[src/rtl/demux_32bus_1x8_hs.sv]
// Registered 1-to-8 bus distributor with per-destination holding slots.
// A source word is steered into one slot (or all eight when broadcasting);
// each slot then drains to its own consumer over a valid/ready handshake.
module demux_32bus_1x8_hs #(
    parameter int WIDTH = 32
) (
    input  logic             clk,
    input  logic             rst_n,
    input  logic             in_valid,
    output logic             in_ready,
    input  logic [WIDTH-1:0] in_data,
    input  logic [2:0]       in_sel,
    input  logic             in_bcast,
    output logic [WIDTH-1:0] out0_data,
    output logic [WIDTH-1:0] out1_data,
    output logic [WIDTH-1:0] out2_data,
    output logic [WIDTH-1:0] out3_data,
    output logic [WIDTH-1:0] out4_data,
    output logic [WIDTH-1:0] out5_data,
    output logic [WIDTH-1:0] out6_data,
    output logic [WIDTH-1:0] out7_data,
    output logic [7:0]       out_valid,
    input  logic [7:0]       out_ready,
    output logic             busy
);

    logic [WIDTH-1:0] r_data [8];
    logic [7:0]       r_valid;

    logic [7:0]       w_can;
    logic             w_inReady;
    logic             w_accept;
    logic [7:0]       w_fill;

    // A slot can take a new word when it is empty or being drained this
    // cycle; broadcast needs every slot free so it is never partial.
    always_comb begin
        w_can     = ~r_valid | out_ready;
        w_inReady = in_bcast ? (&w_can) : w_can[in_sel];
        w_accept  = in_valid & w_inReady;
        w_fill    = 8'h00;
        for (int k = 0; k < 8; k++) begin
            w_fill[k] = w_accept & (in_bcast | (in_sel == 3'(k)));
        end
    end

    // Slot registers: fill wins over drain so a simultaneous drain and
    // refill keeps the slot full with no bubble; drained data stays visible.
    always_ff @(posedge clk) begin
        if (!rst_n) begin
            r_valid <= 8'h00;
            for (int k = 0; k < 8; k++) begin
                r_data[k] <= '0;
            end
        end else begin
            for (int k = 0; k < 8; k++) begin
                if (w_fill[k]) begin
                    r_data[k]  <= in_data;
                    r_valid[k] <= 1'b1;
                end else if (out_ready[k]) begin
                    r_valid[k] <= 1'b0;
                end
            end
        end
    end

    assign in_ready  = w_inReady;
    assign out_valid = r_valid;
    assign busy      = |r_valid;
    assign out0_data = r_data[0];
    assign out1_data = r_data[1];
    assign out2_data = r_data[2];
    assign out3_data = r_data[3];
    assign out4_data = r_data[4];
    assign out5_data = r_data[5];
    assign out6_data = r_data[6];
    assign out7_data = r_data[7];

endmodule

[config.mk]
export PLATFORM = asap7
export DESIGN_NAME = demux_32bus_1x8_hs
export DESIGN_NICKNAME = d
export VERILOG_FILES = /design/src/rtl/demux_32bus_1x8_hs.sv
export SDC_FILE = /design/constraint.sdc
export NUM_CORES = 1
export LEC_CHECK = 0
export BUFFER_PORTS_ARGS = -buffer_cell BUFx2_ASAP7_75t_R
export CAP_MARGIN = 0
export CORE_ASPECT_RATIO = 1.75
export CORE_MARGIN = 1.5
export CORE_UTILIZATION = 30
export CORNER = WC
export CTS_CLUSTER_SIZE = 10
export DETAILED_ROUTE_END_ITERATION = 6
export PLACE_DENSITY = 0.53
export RECOVER_POWER = 50
export SLEW_MARGIN = 5
export SYNTH_ARGS = -nofsm -noshare
export SYNTH_HDL_FRONTEND = slang
export SYNTH_SLANG_ARGS = --single-unit
[constraint.sdc]
# times in ps, capacitances in fF
create_clock -name clk -period 450 [get_ports clk]
set_input_delay 90 -clock clk [delete_from_list [all_inputs] [get_ports clk]]
set_output_delay 90 -clock clk [all_outputs]
set_load 2 [all_outputs]
Yosys cells after proc, flatten, opt, wreduce, memory -nomap -nowiden
Memories as Yosys holds them, arrays and structs flattened. Cells that the tools add are included.

Register bits: 8. RAM bits: 256. Bits of input ports: 47. Output and inout port bits: 266. Logic and storage cells: 107. Memories kept: 1.

Memory list: r_data (words 8, bits a word 32, rd ports 8, clocked after Yosys merged registers in 0, write ports 8, line 27) `logic [WIDTH-1:0] r_data [8];`.

$lt $le $gt $ge: 1. Equal/unequal tests: 7. Mux-type cells: 52. Bitwise gates (word level): 27. Reduce and logical (&&, ||, !) cells: 11.

Operators by type and width (count): 2-to-1 mux 32 bit (8); 2-to-1 mux 1 bit (43); OR 1 bit (16); nonzero test 2 bit (8); == test 3 bit, second input constant (4); AND 1 bit (9); inverter 8 bit (1); OR 8 bit (1); AND reduction 8 bit (1); OR reduction 8 bit (1); == test 3 x 2 -> 1 bit, second input constant (2); < comparator 3 x 4 -> 1 bit, second input constant (1); binary-select mux 1 bit (select 3 bit) (1); == test 3 x 1 -> 1 bit, second input constant (1); zero test 3 bit (1).

Logic depth before layout (Yosys ltp)
Gate-level depths: netlist (run 1).

Depth in word-level cells: 11. Mapped depth: 11. Mapped depth without buffers: 6.

Worst setup path before layout (run 1)
Ideal clock, no wire load.

Kind: reg2reg. Start: reg r_valid[5], in the netlist out_valid[5]. End: mem r_data[0][10]. Setup time: 26.8 ps. Arrival time: 483.2 ps. Required time: 423.2 ps. Path slack: -60.1 ps. Cell stages (with the launch flop): 11. Path buffers: 4. Clock period less this slack: 510.1 ps. Cells stage by stage: DFFHQNx1 > NOR2x1 > OR5x1 > OR4x1 > BUFx6f > AO211x2 > BUFx12f > BUFx12f > NAND2x1 > OA211x2 > BUFx6f.

RTL lines: from (decl) (line 28) `logic [7:0] r_valid;`; from (signal assigned) (line 51) `r_valid <= 8'h00;`; from (signal, indexed assignment) (line 59) `r_valid[k] <= 1'b1;`; from (signal, indexed assignment) (line 61) `r_valid[k] <= 1'b0;`; to (decl) (line 27).

Worst setup path in the final report (run 1)
Start: reg r_valid[5], in the netlist out_valid[5]. End: out in_ready.

Word-level cells in the longest chain between the ends: 5. Elaborated cells on any way between the ends: 6. Those cells by class: 3 x mux; 2 x bitwise; 1 x reduce/logical.

RTL lines: inverter 8 bit (*) (line 38) `w_can = ~r_valid | out_ready;`; OR 8 bit (*) (line 38); binary-select mux 1 bit (select 3 bit) (line 39) `w_inReady = in_bcast ? (&w_can) : w_can[in_sel];`; 2-to-1 mux 1 bit (implied by the code) (line 39); 2-to-1 mux 1 bit (*) (line 39); to (decl) (line 10) `output logic in_ready,`.

Every way passes the cells marked *; elsewhere a longest branch is shown, timed or not. The select of a mux whose other input is x is not followed.

==> metrics.md, run 1 <==
| Metric | Value |
|---|---|
| DRT Pass-1 Iters | `3` |
| Fin crit share | `1.262` |
| Fillers | `2840` |
| RD Place Congestion | `0.5587` |
| Area grow syn2layout | `19.91%` |
| Seq cells post-synth | `~260` |
| Required time of the worst setup path | `360 ps` |
| Layout cell share with drive strength beyond 1 | `0.4375` |
| Avg WL per Cell | `2.724 um` |
| Failing checks | `setup timing` |
| HP Class | `in -> reg` |
| Max frequency | `1761 MHz` |
| PD cells | `7046 nW/um2` |
| Top_reg_cell synth | `DFFHQNx1` |
| Cell accounting for the most synthesized area | `DFFHQNx1` |
| Top cells by area, synth | `DFFHQNx1 (44%), NAND2x1 (7.8%), OA211x2 (6.9%)` |
| GRT Util Overall | `0.08122` |
| Yosys top cell area share | `0.4446` |
| Initial Util | `0.3021` |
| Final Setup Violations | `around 270` |
| Fin crit period | `about 570 ps` |
| Design Area, Final | `207.6 um2` |
| Final hold vios | `0` |
| CTS tree | `built` |
| M3 routed WL | `between 2000 and 3000 um` |
| Status | `complete, but fails checks` |
| Final wirelength | `5171 um` |
| Startpoint types | `flop` |
| Clock sink count | `264` |
| Clock skew | `roughly 17 ps` |
| DRT M2 WL | `slightly below 2000 um` |
| Register clock-pin slew on the reported worst setup and hold paths | `18 ps` |
| Post-DP HPWL | `3759 um` |
| Least-Margin Pin Slew | `172.7 ps` |
| Synth async-reset ratio | `0` |
| Post-synthesis net count | `1413` |
| Total number of vias | `approximately 12000` |
| VDD IR max | `2.656 mV` |
| Most common cell in the netlist | `INVx1` |
| Leakage | `2925 nW` |
| DR vias/cell | `approximately 6.5` |
| Max-cap viol count | `0` |
| FF+latch area | `76.98 um2` |
| DR WL M4 | `443 um` |
| Relative slew slack | `0.4603` |
| H-tree Lvls | `1` |
| Cell Area, Synth | `173.2 um2` |
| Iteration-0 DRC Markers | `around 220` |
| Global-route wire length before repair | `7402 um` |
| Nets | `about 1700` |
| CTS Buf Count | `30` |
| CTS Root Cell | `BUFx8` |
| Core area | `573.2 um2` |
| RSZ-0062 raised after global routing | `true` |
| Sequential fraction of the synthesis area | `0.4446` |
| Vias in the first global route | `11580` |
| Routed Antenna Nets | `0` |
| Setup Crit Path Kind | `reg -> out` |
| Drt drc | `0` |
| Multi-input gate area | `between 60 and 70 um2` |
| Final worst slack | `-117.8 ps` |
| Arrival time at the worst endpoint | `478 ps` |
| Largest net degree at the start of global routing | `42` |
| Max-slew violations | `0` |
| Clk Latency, worst-skew pair | `142 ps` |
| Max Buffers Root-to-Sink | `3` |
| I/O pins | `313` |
| Cell variety after synth | `29` |
| GRT overflow | `0` |
| Final Util | `0.3623` |
| Commonest cells in the netlist | `INVx1 (273), DFFHQNx1 (264), NAND2x1 (155)` |
| Placed inst area | `192.4 um2` |
| Die Y | `34.78 um` |
| Die ar. | `735.9 um2` |
| Post-Synthesis Cells | `1366` |
| Die Wd | `21.16 um` |
| Avg Synthesized Cell Area | `0.1268 um2` |
| Cell row count | `117` |
| Port bufs | `312` |
| Critical path endpoint category | `primary output` |
| N_diodes | `0` |
| YS warnings | `1` |
| Crit Path Max Fanout | `2` |
[state kept, by name (all words and copies together), names as in the netlist]
| name | cells |
|---|---|
| out_valid | 8 |
| r_data | 256 |
[critical path: stages, from the launching register on]
cell,delay (ps)
DFFHQNx1,87
NOR2x1,26
OR5x1,75
OR4x2,72
OAI21x1,20
BUFx3,32
BUFx6f,23
[area by class of cell]
class | instances | share of cell area
sequential | 264 | 0.3708
multi-input combinational | 636 | 0.3066
timing repair buffer | 457 | 0.1852
inverter | 275 | 0.05821
clock buffer | 31 | 0.04578
tap | 234 | 0.03286
clock inverter | 1 | 0.0004915
[layer usage]
metal / track usage / share of wire / vias to the layer above
M6: 0 / 0 / 0
M7: 0 / 0 / -
M4: 0.02974 / 0.086 / 170
M2: 0.1658 / 0.38 / 6750
M5: 0.02270 / 0.039 / 0
M3: 0.1752 / 0.50 / 667
M1: - / - / 4779
[kinds of logic after synthesis]
| group | after synthesis | synth area share |
|---|---|---|
| buffers and inverters | 466 | 0.1986 |
| AO/OA/AOI/OAI | 279 | 0.1730 |
| AND/OR/NAND/NOR | 357 | 0.1837 |
| flip-flops | 264 | 0.4446 |
[placed cells by master, fill, tap and decap left out, drive strengths merged, types with 8 or more instances in the layout]
master    n
AO211     8
DFFHQN  264
OR3      31
NOR2     13
INV     276
AND2     31
BUF     488
AND3    115
NAND2   155
OA211   103
OA21     48
AO21    111
[power breakdown]
group | internal, mW | switching (mW) | total (mW)
registers | 0.607 | 0.0181 | 0.626
clock network | 0.354 | 0.217 | 0.571
logic | 0.125 | 0.139 | 0.266
total | 1.09 | 0.374 | 1.46
[per-stage QoR]
stage	hold WS [ps]	instances	TNS, ps	total power, mW	setup WS, ps
floorplan	88.73	1366	-5360	0.8488	-49.40
global placement	91.33	1823	-17978	0.8914	-84.78
global route	0.7712	1898	-21144	1.507	-133.1
CTS	0.1356	1889	-18928	1.474	-128.3
finish	7.790	1898	-18250	1.463	-117.8
detailed placement	91.74	1823	-18092	0.8924	-89.83
[timing repair]
item,CTS,global route
setup buffers,15,7
cloned,11,1
endpoints found under the setup margin,266,269
endpoints found under the hold margin,19,1
hold buffers,8,1
pin swaps,9,5
resized for setup,41,12
[path summary, 6_finish.rpt]
| kind | startpoint | endpoint | slack, ps | cells past startpoint |
|---|---|---|---|---|
| min reg2reg | r_data[1][83]$_DFFE_PP_ | r_data[1][83]$_DFFE_PP_ | 92 | 2 |
| min | in_data[19] | r_data[0][83]$_SDFFCE_PN0P_ | 8 | 2 |
| max reg2reg | out_valid[5]$_SDFFE_PN0P_ | r_data[0][51]$_SDFFCE_PN0P_ | -88 | 9 |
| max | out_valid[5]$_SDFFE_PN0P_ | in_ready | -118 | 6 |
Power figures use the tool's default switching activity.
==> run 2: changes to the inputs <==
Settings changed: ABC_AREA set to 1, PLACE_DENSITY 0.53 to 0.52.
==> metrics.md, run 2 <==
| Metric | Value |
|---|---|
| Largest net degree at the start of global routing | `23 (-45%)` |
| Fin crit share | `1.194 (-0.06745)` |
| NetSw | `0.4346 mW (+16%)` |
| Max-cap viol count | `0 (unchanged)` |
| Setup Crit Path Kind | `reg -> reg` |
| Die Wd | `21.73 um (+2.7%)` |
| Critical path endpoint category | `flop` |
| Post-Synthesis Cells | `1294 (-5.3%)` |
| PD cells | `6197 nW/um2 (-12%)` |
| Cell Area, Synth | `184.1 um2 (+6.3%)` |
| Commonest cells in the netlist | `INVx1 (279), OAI21x1 (275), DFFHQNx1 (264)` |
| Worst Min Path Start | `out_ready[3]` |
| Total number of vias | `12430 (+0.51%)` |
| I/O pins | `313 (unchanged)` |
| Reg2reg end | `r_data[0][73]$_SDFFCE_PN0P_` |
| Clock sink count | `264 (unchanged)` |
| Cell row count | `120 (+2.6%)` |
| RSZ-0062 raised after global routing | `true` |
| Commonest non-fill, non-tap cell in the layout | `BUFx2` |
| Max reg flops | `256 (unchanged)` |
| Main combinational cell family by area after synthesis | `simple AND/OR/NAND/NOR gates` |
| Crit Path Max Fanout | `8 (+6)` |
| Critical path origin | `out_valid[2]$_SDFFE_PN0P_` |
| Largest register by flop count | `r_data` |
| Sw Share | `0.2811 (+0.02529)` |
| Total Power | `1.546 mW (+5.7%)` |
| Yosys top cell area share | `0.4182 (-0.02644)` |
| Avg Synthesized Cell Area | `0.1423 um2 (+12%)` |
| Synth async-reset ratio | `0 (unchanged)` |
| HP Class | `in -> reg` |
| Avg WL per Cell | `2.857 um (+4.9%)` |
| Required time of the worst setup path | `559 ps (+199 ps)` |
| FF-to-FF setup slack | `-87 ps (about the same)` |
| Xor and xnor fraction of the mapped netlist area | `0 (unchanged)` |
| Max frequency | `1861 MHz (+5.6%)` |
| Failing checks | `setup timing` |
| Layout cell share with drive strength beyond 1 | `0.3824 (-0.05515)` |
| GRT Util Overall | `0.08116 (about the same)` |
| Compound-cell area share of the yosys netlist | `0.1891 (+0.01608)` |
| GRT overflow | `0 (unchanged)` |
| Cell accounting for the most synthesized area | `DFFHQNx1` |
| Most frequent cells in the layout | `BUFx2 (343), INVx1 (278), OAI21x1 (275)` |
| Area grow syn2layout | `35.49%` |
| Clock skew | `14.19 ps (-2.613 ps)` |
| Startpoint types | `flop` |
| Relative slew slack | `0.3779 (-0.08248)` |
| Die Y | `35.77 um (+2.8%)` |
| Final worst slack | `-87.45 ps (+30.35 ps)` |
| Final hold vios | `0 (unchanged)` |
| Critical Path Sink | `r_data[0][73]$_SDFFCE_PN0P_` |
| FF-to-FF path depth | `15 (+6)` |
| Leakage | `3485 nW (+19%)` |
| Post-DP HPWL | `3903 um (+3.8%)` |
| Die ar. | `777.2 um2 (+5.6%)` |
| CTS tree | `built` |
| Port bufs | `312 (unchanged)` |
| Nets | `1747 (+2.1%)` |
| Drt drc | `0 (unchanged)` |
| Internal | `1.108 mW (+2.0%)` |
| Fin crit period | `537.4 ps (-30.35 ps)` |
| Clock power share | `0.369 (-0.021)` |
| Clk Latency, worst-skew pair | `141 ps (about the same)` |
| Status | `complete, but fails checks` |
| Comb pwr share | `0.227 (+0.045)` |
| Simple logic cell fraction of the synthesized area | `0.2549 (+0.07120)` |
| Final Util | `0.4121 (+0.04981)` |
| Initial Util | `0.3041 (+0.002023)` |
| Top cells by area, synth | `DFFHQNx1 (42%), NAND3x1 (22%), OAI21x1 (17%)` |
| Max-slew violations | `0 (unchanged)` |
| DRT Pass-1 Iters | `4 (+1)` |
| Vias in the first global route | `11970 (+3.4%)` |
| Final Setup Violations | `265 (-0.38%)` |
| Max Buffers Root-to-Sink | `3 (unchanged)` |
| Register clock-pin slew on the reported worst setup and hold paths | `17 ps (about the same)` |
| VDD IR max | `2.608 mV (-1.8%)` |
| Arrival time at the worst endpoint | `646 ps (+168 ps)` |
| Routed Antenna Nets | `0 (unchanged)` |
| CTS Root Cell | `BUFx8` |
| DR vias/cell | `6.407 (-1.7%)` |
| Seq cells post-synth | `264 (unchanged)` |
| Register share of total power | `0.404 (-0.024)` |
| Final wirelength | `5542 um (+7.2%)` |
| Top_reg_cell synth | `DFFHQNx1` |
| Hold Crit Depth | `3 (+1)` |
| Sequential fraction of the synthesis area | `0.4182 (-0.02644)` |
| Post-synthesis net count | `1341 (-5.1%)` |
| Global-route wire length before repair | `7743 um (+4.6%)` |
| H-tree Lvls | `1 (unchanged)` |
| Reg2reg start | `out_valid[2]$_SDFFE_PN0P_` |
| Cell variety after synth | `24 (-17%)` |
| N_diodes | `0 (unchanged)` |
| YS warnings | `1 (unchanged)` |
| Iteration-0 DRC Markers | `161 (-25%)` |
| Adder-cell share of the synthesized area | `0 (unchanged)` |
| CTS Buf Count | `30 (unchanged)` |
| Most common cell in the netlist | `INVx1` |
| Least-Margin Pin Slew | `199.1 ps (+26.39 ps)` |
| Core area | `605.4 um2 (+5.6%)` |
| RD Place Congestion | `0.5434 (-2.7%)` |
## run 2: cell types whose count changed after synthesis, moves of 40 or more
| cell | previous run | this run |
|---|---|---|
| AO21x1 | 111 | 8 |
| BUFx3 | 47 | 7 |
| NAND3x1 | 0 | 256 |
| OA211x2 | 103 | 0 |
| AND3x1 | 112 | 0 |
| NAND2x1 | 155 | 13 |
| OAI21x1 | 3 | 275 |
| OA21x2 | 48 | 4 |
## run 2: through the flow
step	hold slack [ps]	area [um2]	std cells	setup slack, ps	setup TNS [ps]
finish	9.642	249.4	1940	-87.45	-16541
global route	1.264	249.4	1940	-103.8	-20143
CTS	0.5710	232.4	1901	-103.1	-13884
detailed placement	76.61	211.4	1815	-52.77	-10577
global placement	76.14	211.4	1815	-49.00	-10014
floorplan	74.29	184.1	1294	-3.665	-879.6
## run 2: area by class of cell
class	count	area (um2)
repair buffers	500	54.43
clock inverters	1	0.1021
fillers	2922	355.9
clock buffers	31	9.506
flip-flops and latches	264	76.98
well taps	240	6.998
inverters	282	12.45
multi-input cells	622	88.98
## run 2: per-layer routing
layer  global-route usage  vias up  wire length (um)
M2                 0.1680     6848              2074
M7                      0        -                 0
M4                0.02578      166               415
M1                      -     4805                 -
M5                0.01910        0               197
M6                      0        0                 0
M3                 0.1787      610              2855
## run 2: cell families (layout without fill, tap and decap cells)
group                  Yosys count  in the layout
buffers and inverters          408            814
AND/OR/NAND/NOR                321            321
AO/OA/AOI/OAI                  301            301
flip-flops                     264            264
## run 2: how the worst min path moves through the flow
stage / to
6_report: out_valid[3]$_SDFFE_PN0P_
5_1_grt: out_valid[3]$_SDFFE_PN0P_
4_1_cts: out_valid[3]$_SDFFE_PN0P_
3_5_place_dp: r_data[0][95]$_SDFFCE_PN0P_
3_3_place_gp: r_data[0][84]$_SDFFCE_PN0P_
2_1_floorplan: r_data[0][0]$_SDFFCE_PN0P_
## run 2: power by group through the flow
stage	sequential, mW	clock [mW]	combinational (mW)
floorplan	0.635	0	0.188
global placement	0.639	0	0.256
detailed placement	0.639	0	0.256
CTS	0.624	0.579	0.301
global route	0.626	0.597	0.368
finish	0.624	0.570	0.351
## run 2: critical path, cell delays in order (launching register included)
cell and delay (ps):
DFFHQNx1 92, NOR2x2 29, INVx1 16, AND2x2 31, AND3x4 38, NAND2x2 15
BUFx6f 27, BUFx6f 24, BUFx6f 23, AOI21x1 24, BUFx6f 42, BUFx12f 33
BUFx12f 32, BUFx12f 30, NAND3x1 18, OAI21x1 16
## run 2: what timing repair did
| action | 4_1_cts | 5_1_grt |
|---|---|---|
| setup buffers | 31 | 32 |
| endpoints found under the setup margin | 130 | 266 |
| resized for setup | 124 | 187 |
| hold buffers | 3 | 0 |
| hold endpoints to repair | 3 | 0 |
| gates cloned | 20 | 18 |
| pin swaps | 15 | 29 |
==> run 3: changes to the inputs <==
Settings changed: PLACE_DENSITY 0.52 to 0.51.
Clock period 450 ps to 620 ps, I/O delays scaled along.
==> metrics.md, run 3 (synthesis results as in run 2) <==
| Metric | Value |
|---|---|
| Sw Share | `0.2789 (-0.002243)` |
| Routed Antenna Nets | `0 (unchanged)` |
| PD cells | `4816 nW/um2 (-22%)` |
| Clock power share | `0.399 (+0.030)` |
| Worst path slowest cell | `DFFHQNx1` |
| Register share of total power | `0.436 (+0.032)` |
| Crit Path Max Fanout | `3 (-5)` |
| Avg WL per Cell | `2.792 um (-2.3%)` |
| Final hold vios | `0 (unchanged)` |
| Register clock-pin slew on the reported worst setup and hold paths | `18 ps (about the same)` |
| Max-slew violations | `0 (unchanged)` |
| Clock skew | `18.53 ps (+4.343 ps)` |
| Critical path endpoint category | `primary output` |
| Clock sink count | `264 (unchanged)` |
| Critical path, cell by cell | `NOR2x2, INVx1, AND2x2, AND3x2, NAND2x2, NAND2x1, BUFx2` |
| CTS tree | `built` |
| NetSw | `0.2896 mW (-33%)` |
| RSZ-0062 raised after global routing | `false` |
| GRT overflow | `0 (unchanged)` |
| Post-DP HPWL | `3813 um (-2.3%)` |
| Required time of the worst setup path | `496 ps (-63 ps)` |
| Fin crit period | `586.2 ps` |
| Drt drc | `0 (unchanged)` |
| Least-Margin Pin Slew | `228.7 ps (+29.62 ps)` |
| Leakage | `2795 nW (-20%)` |
| Setup_tns | `0 ps (+16541 ps)` |
| RD Place Congestion | `0.5424 (-0.18%)` |
| Port bufs | `312 (unchanged)` |
| Internal | `0.7461 mW (-33%)` |
| Core area | `605.4 um2 (unchanged)` |
| Most frequent cells in the layout | `BUFx2 (337), INVx1 (279), OAI21x1 (275)` |
| FF+latch area | `76.98 um2 (unchanged)` |
| Postcts setup bufs | `0 (-100%)` |
| N_diodes | `0 (unchanged)` |
| Area grow syn2layout | `17.12%` |
| I/O pins | `313 (unchanged)` |
| Multi-input gate area | `81.87 um2 (-8.0%)` |
| Arrival time at the worst endpoint | `462 ps (-184 ps)` |
| Die ar. | `777.2 um2 (unchanged)` |
| Final wirelength | `5045 um (-9.0%)` |
| Die Y | `35.77 um (unchanged)` |
| Clk Latency, worst-skew pair | `145 ps (+4 ps)` |
| DRT Pass-1 Iters | `4 (unchanged)` |
| DR vias/cell | `6.546 (+2.2%)` |
| Fillers | `2956 (+1.2%)` |
| Max Buffers Root-to-Sink | `3 (unchanged)` |
| Largest register by flop count | `r_data` |
| HP Class | `in -> reg` |
| VDD IR max | `1.971 mV (-24%)` |
| Startpoint types | `flop` |
| CTS Hold Bufs | `0 (-3)` |
| Die Wd | `21.73 um (unchanged)` |
| Status | `finished, final reports clean` |
| Comb pwr share | `0.165 (-0.062)` |
| Iteration-0 DRC Markers | `170 (+5.6%)` |
| Vias in the first global route | `11470 (-4.2%)` |
| Max frequency | `between 1500 and 2000 MHz` |
| Largest net degree at the start of global routing | `33 (+43%)` |
| Total number of vias | `11830 (-4.8%)` |
| Relative slew slack | `0.2853 (-0.09255)` |
| Initial Util | `0.3041 (unchanged)` |
| Max reg flops | `256 (unchanged)` |
| Nets | `1614 (-7.6%)` |
| Setup Crit Path Kind | `reg -> out` |
| Commonest non-fill, non-tap cell in the layout | `BUFx2` |
| Layout cell share with drive strength beyond 1 | `0.2923 (-0.09007)` |
| H-tree Lvls | `1 (unchanged)` |
| GRT Util Overall | `0.07708 (-0.004080)` |
| Slowest cell delay on critical path | `102 ps (+11 ps)` |
| Post_cts resized | `0 (-100%)` |
| Final Setup Violations | `0 (-100%)` |
| CTS Buf Count | `30 (unchanged)` |
| CTS Root Cell | `BUFx8` |
| Max-cap viol count | `0 (unchanged)` |
| Fin crit share | `0.9456` |
| Global-route wire length before repair | `7411 um (-4.3%)` |
| Hold Slack | `25.84 ps (+16.19 ps)` |
| Cell row count | `120 (unchanged)` |
-- run 3: cell types whose count changed in the layout (fill, tap and decap cells not counted), moves of 2 or more --
cell     delta
BUFx12f    -69
NAND3x1    +49
NAND3x2    -49
BUFx6f     -46
BUFx3       -8
NAND2x1     +7
NAND2x2     -7
BUFx2       -6
BUFx10      -3
BUFx4f      -2
NOR2x1      +2
NOR2x2      -2
-- run 3: metal layers --
metal / vias to the layer above / wire (um) / global-route usage
M5: 0 / 195 / 0.02028
M3: 577 / 2501 / 0.1638
M4: 161 / 400 / 0.02701
M2: 6509 / 1947 / 0.1623
M1: 4582 / - / -
M6: 0 / 0 / 0
M7: - / 0 / 0
-- run 3: per-stage QoR --
step,total power [mW],setup slack (ps),instances,util,instance area [um2]
after floorplan,0.5982,135.1,1294,-,184.1
after global placement,0.6392,43.19,1775,0.3403,206.0
after detailed placement,0.6398,41.75,1775,0.3403,206.0
after CTS,1.051,24.82,1807,0.3562,215.6
after global routing,1.072,10.96,1807,0.3562,215.6
final,1.038,33.75,1807,0.3562,215.6
-- run 3: final cells by class --
type | instances | share of cell area
Multi-Input combinational cell | 622 | 0.3797
Sequential cell | 264 | 0.3570
Timing Repair Buffer | 367 | 0.1287
Inverter | 282 | 0.05761
Clock buffer | 31 | 0.04409
Tap cell | 240 | 0.03246
Clock inverter | 1 | 0.0004733
-- run 3: final timing paths --
| check | startpoint | end | slack, ps | cells after the start |
|---|---|---|---|---|
| worst min-delay path | out_ready[4] | out_valid[4]$_SDFFE_PN0P_ | 26 | 3 |
| worst max register to register | out_valid[2]$_SDFFE_PN0P_ | r_data[0][82]$_SDFFCE_PN0P_ | 86 | 10 |
| worst max-delay path | out_valid[2]$_SDFFE_PN0P_ | in_ready | 34 | 7 |
| worst min register to register | r_data[1][23]$_SDFFCE_PN0P_ | r_data[1][23]$_SDFFCE_PN0P_ | 76 | 1 |
-- run 3: power by group through the flow --
stage | Combinational, mW | Sequential [mW] | Clock, mW
2_1_floorplan | 0.137 | 0.461 | 0
3_3_place_gp | 0.176 | 0.464 | 0
3_5_place_dp | 0.176 | 0.464 | 0
4_1_cts | 0.176 | 0.453 | 0.421
5_1_grt | 0.183 | 0.454 | 0.435
6_report | 0.172 | 0.453 | 0.414
-- run 3: worst max-delay path: cells and delay by family, from the launching register on --
kind | cells | cell delay [ps]
and+or+nand+nor | 5 | 161
DFF | 1 | 102
buffers and inverters | 2 | 54
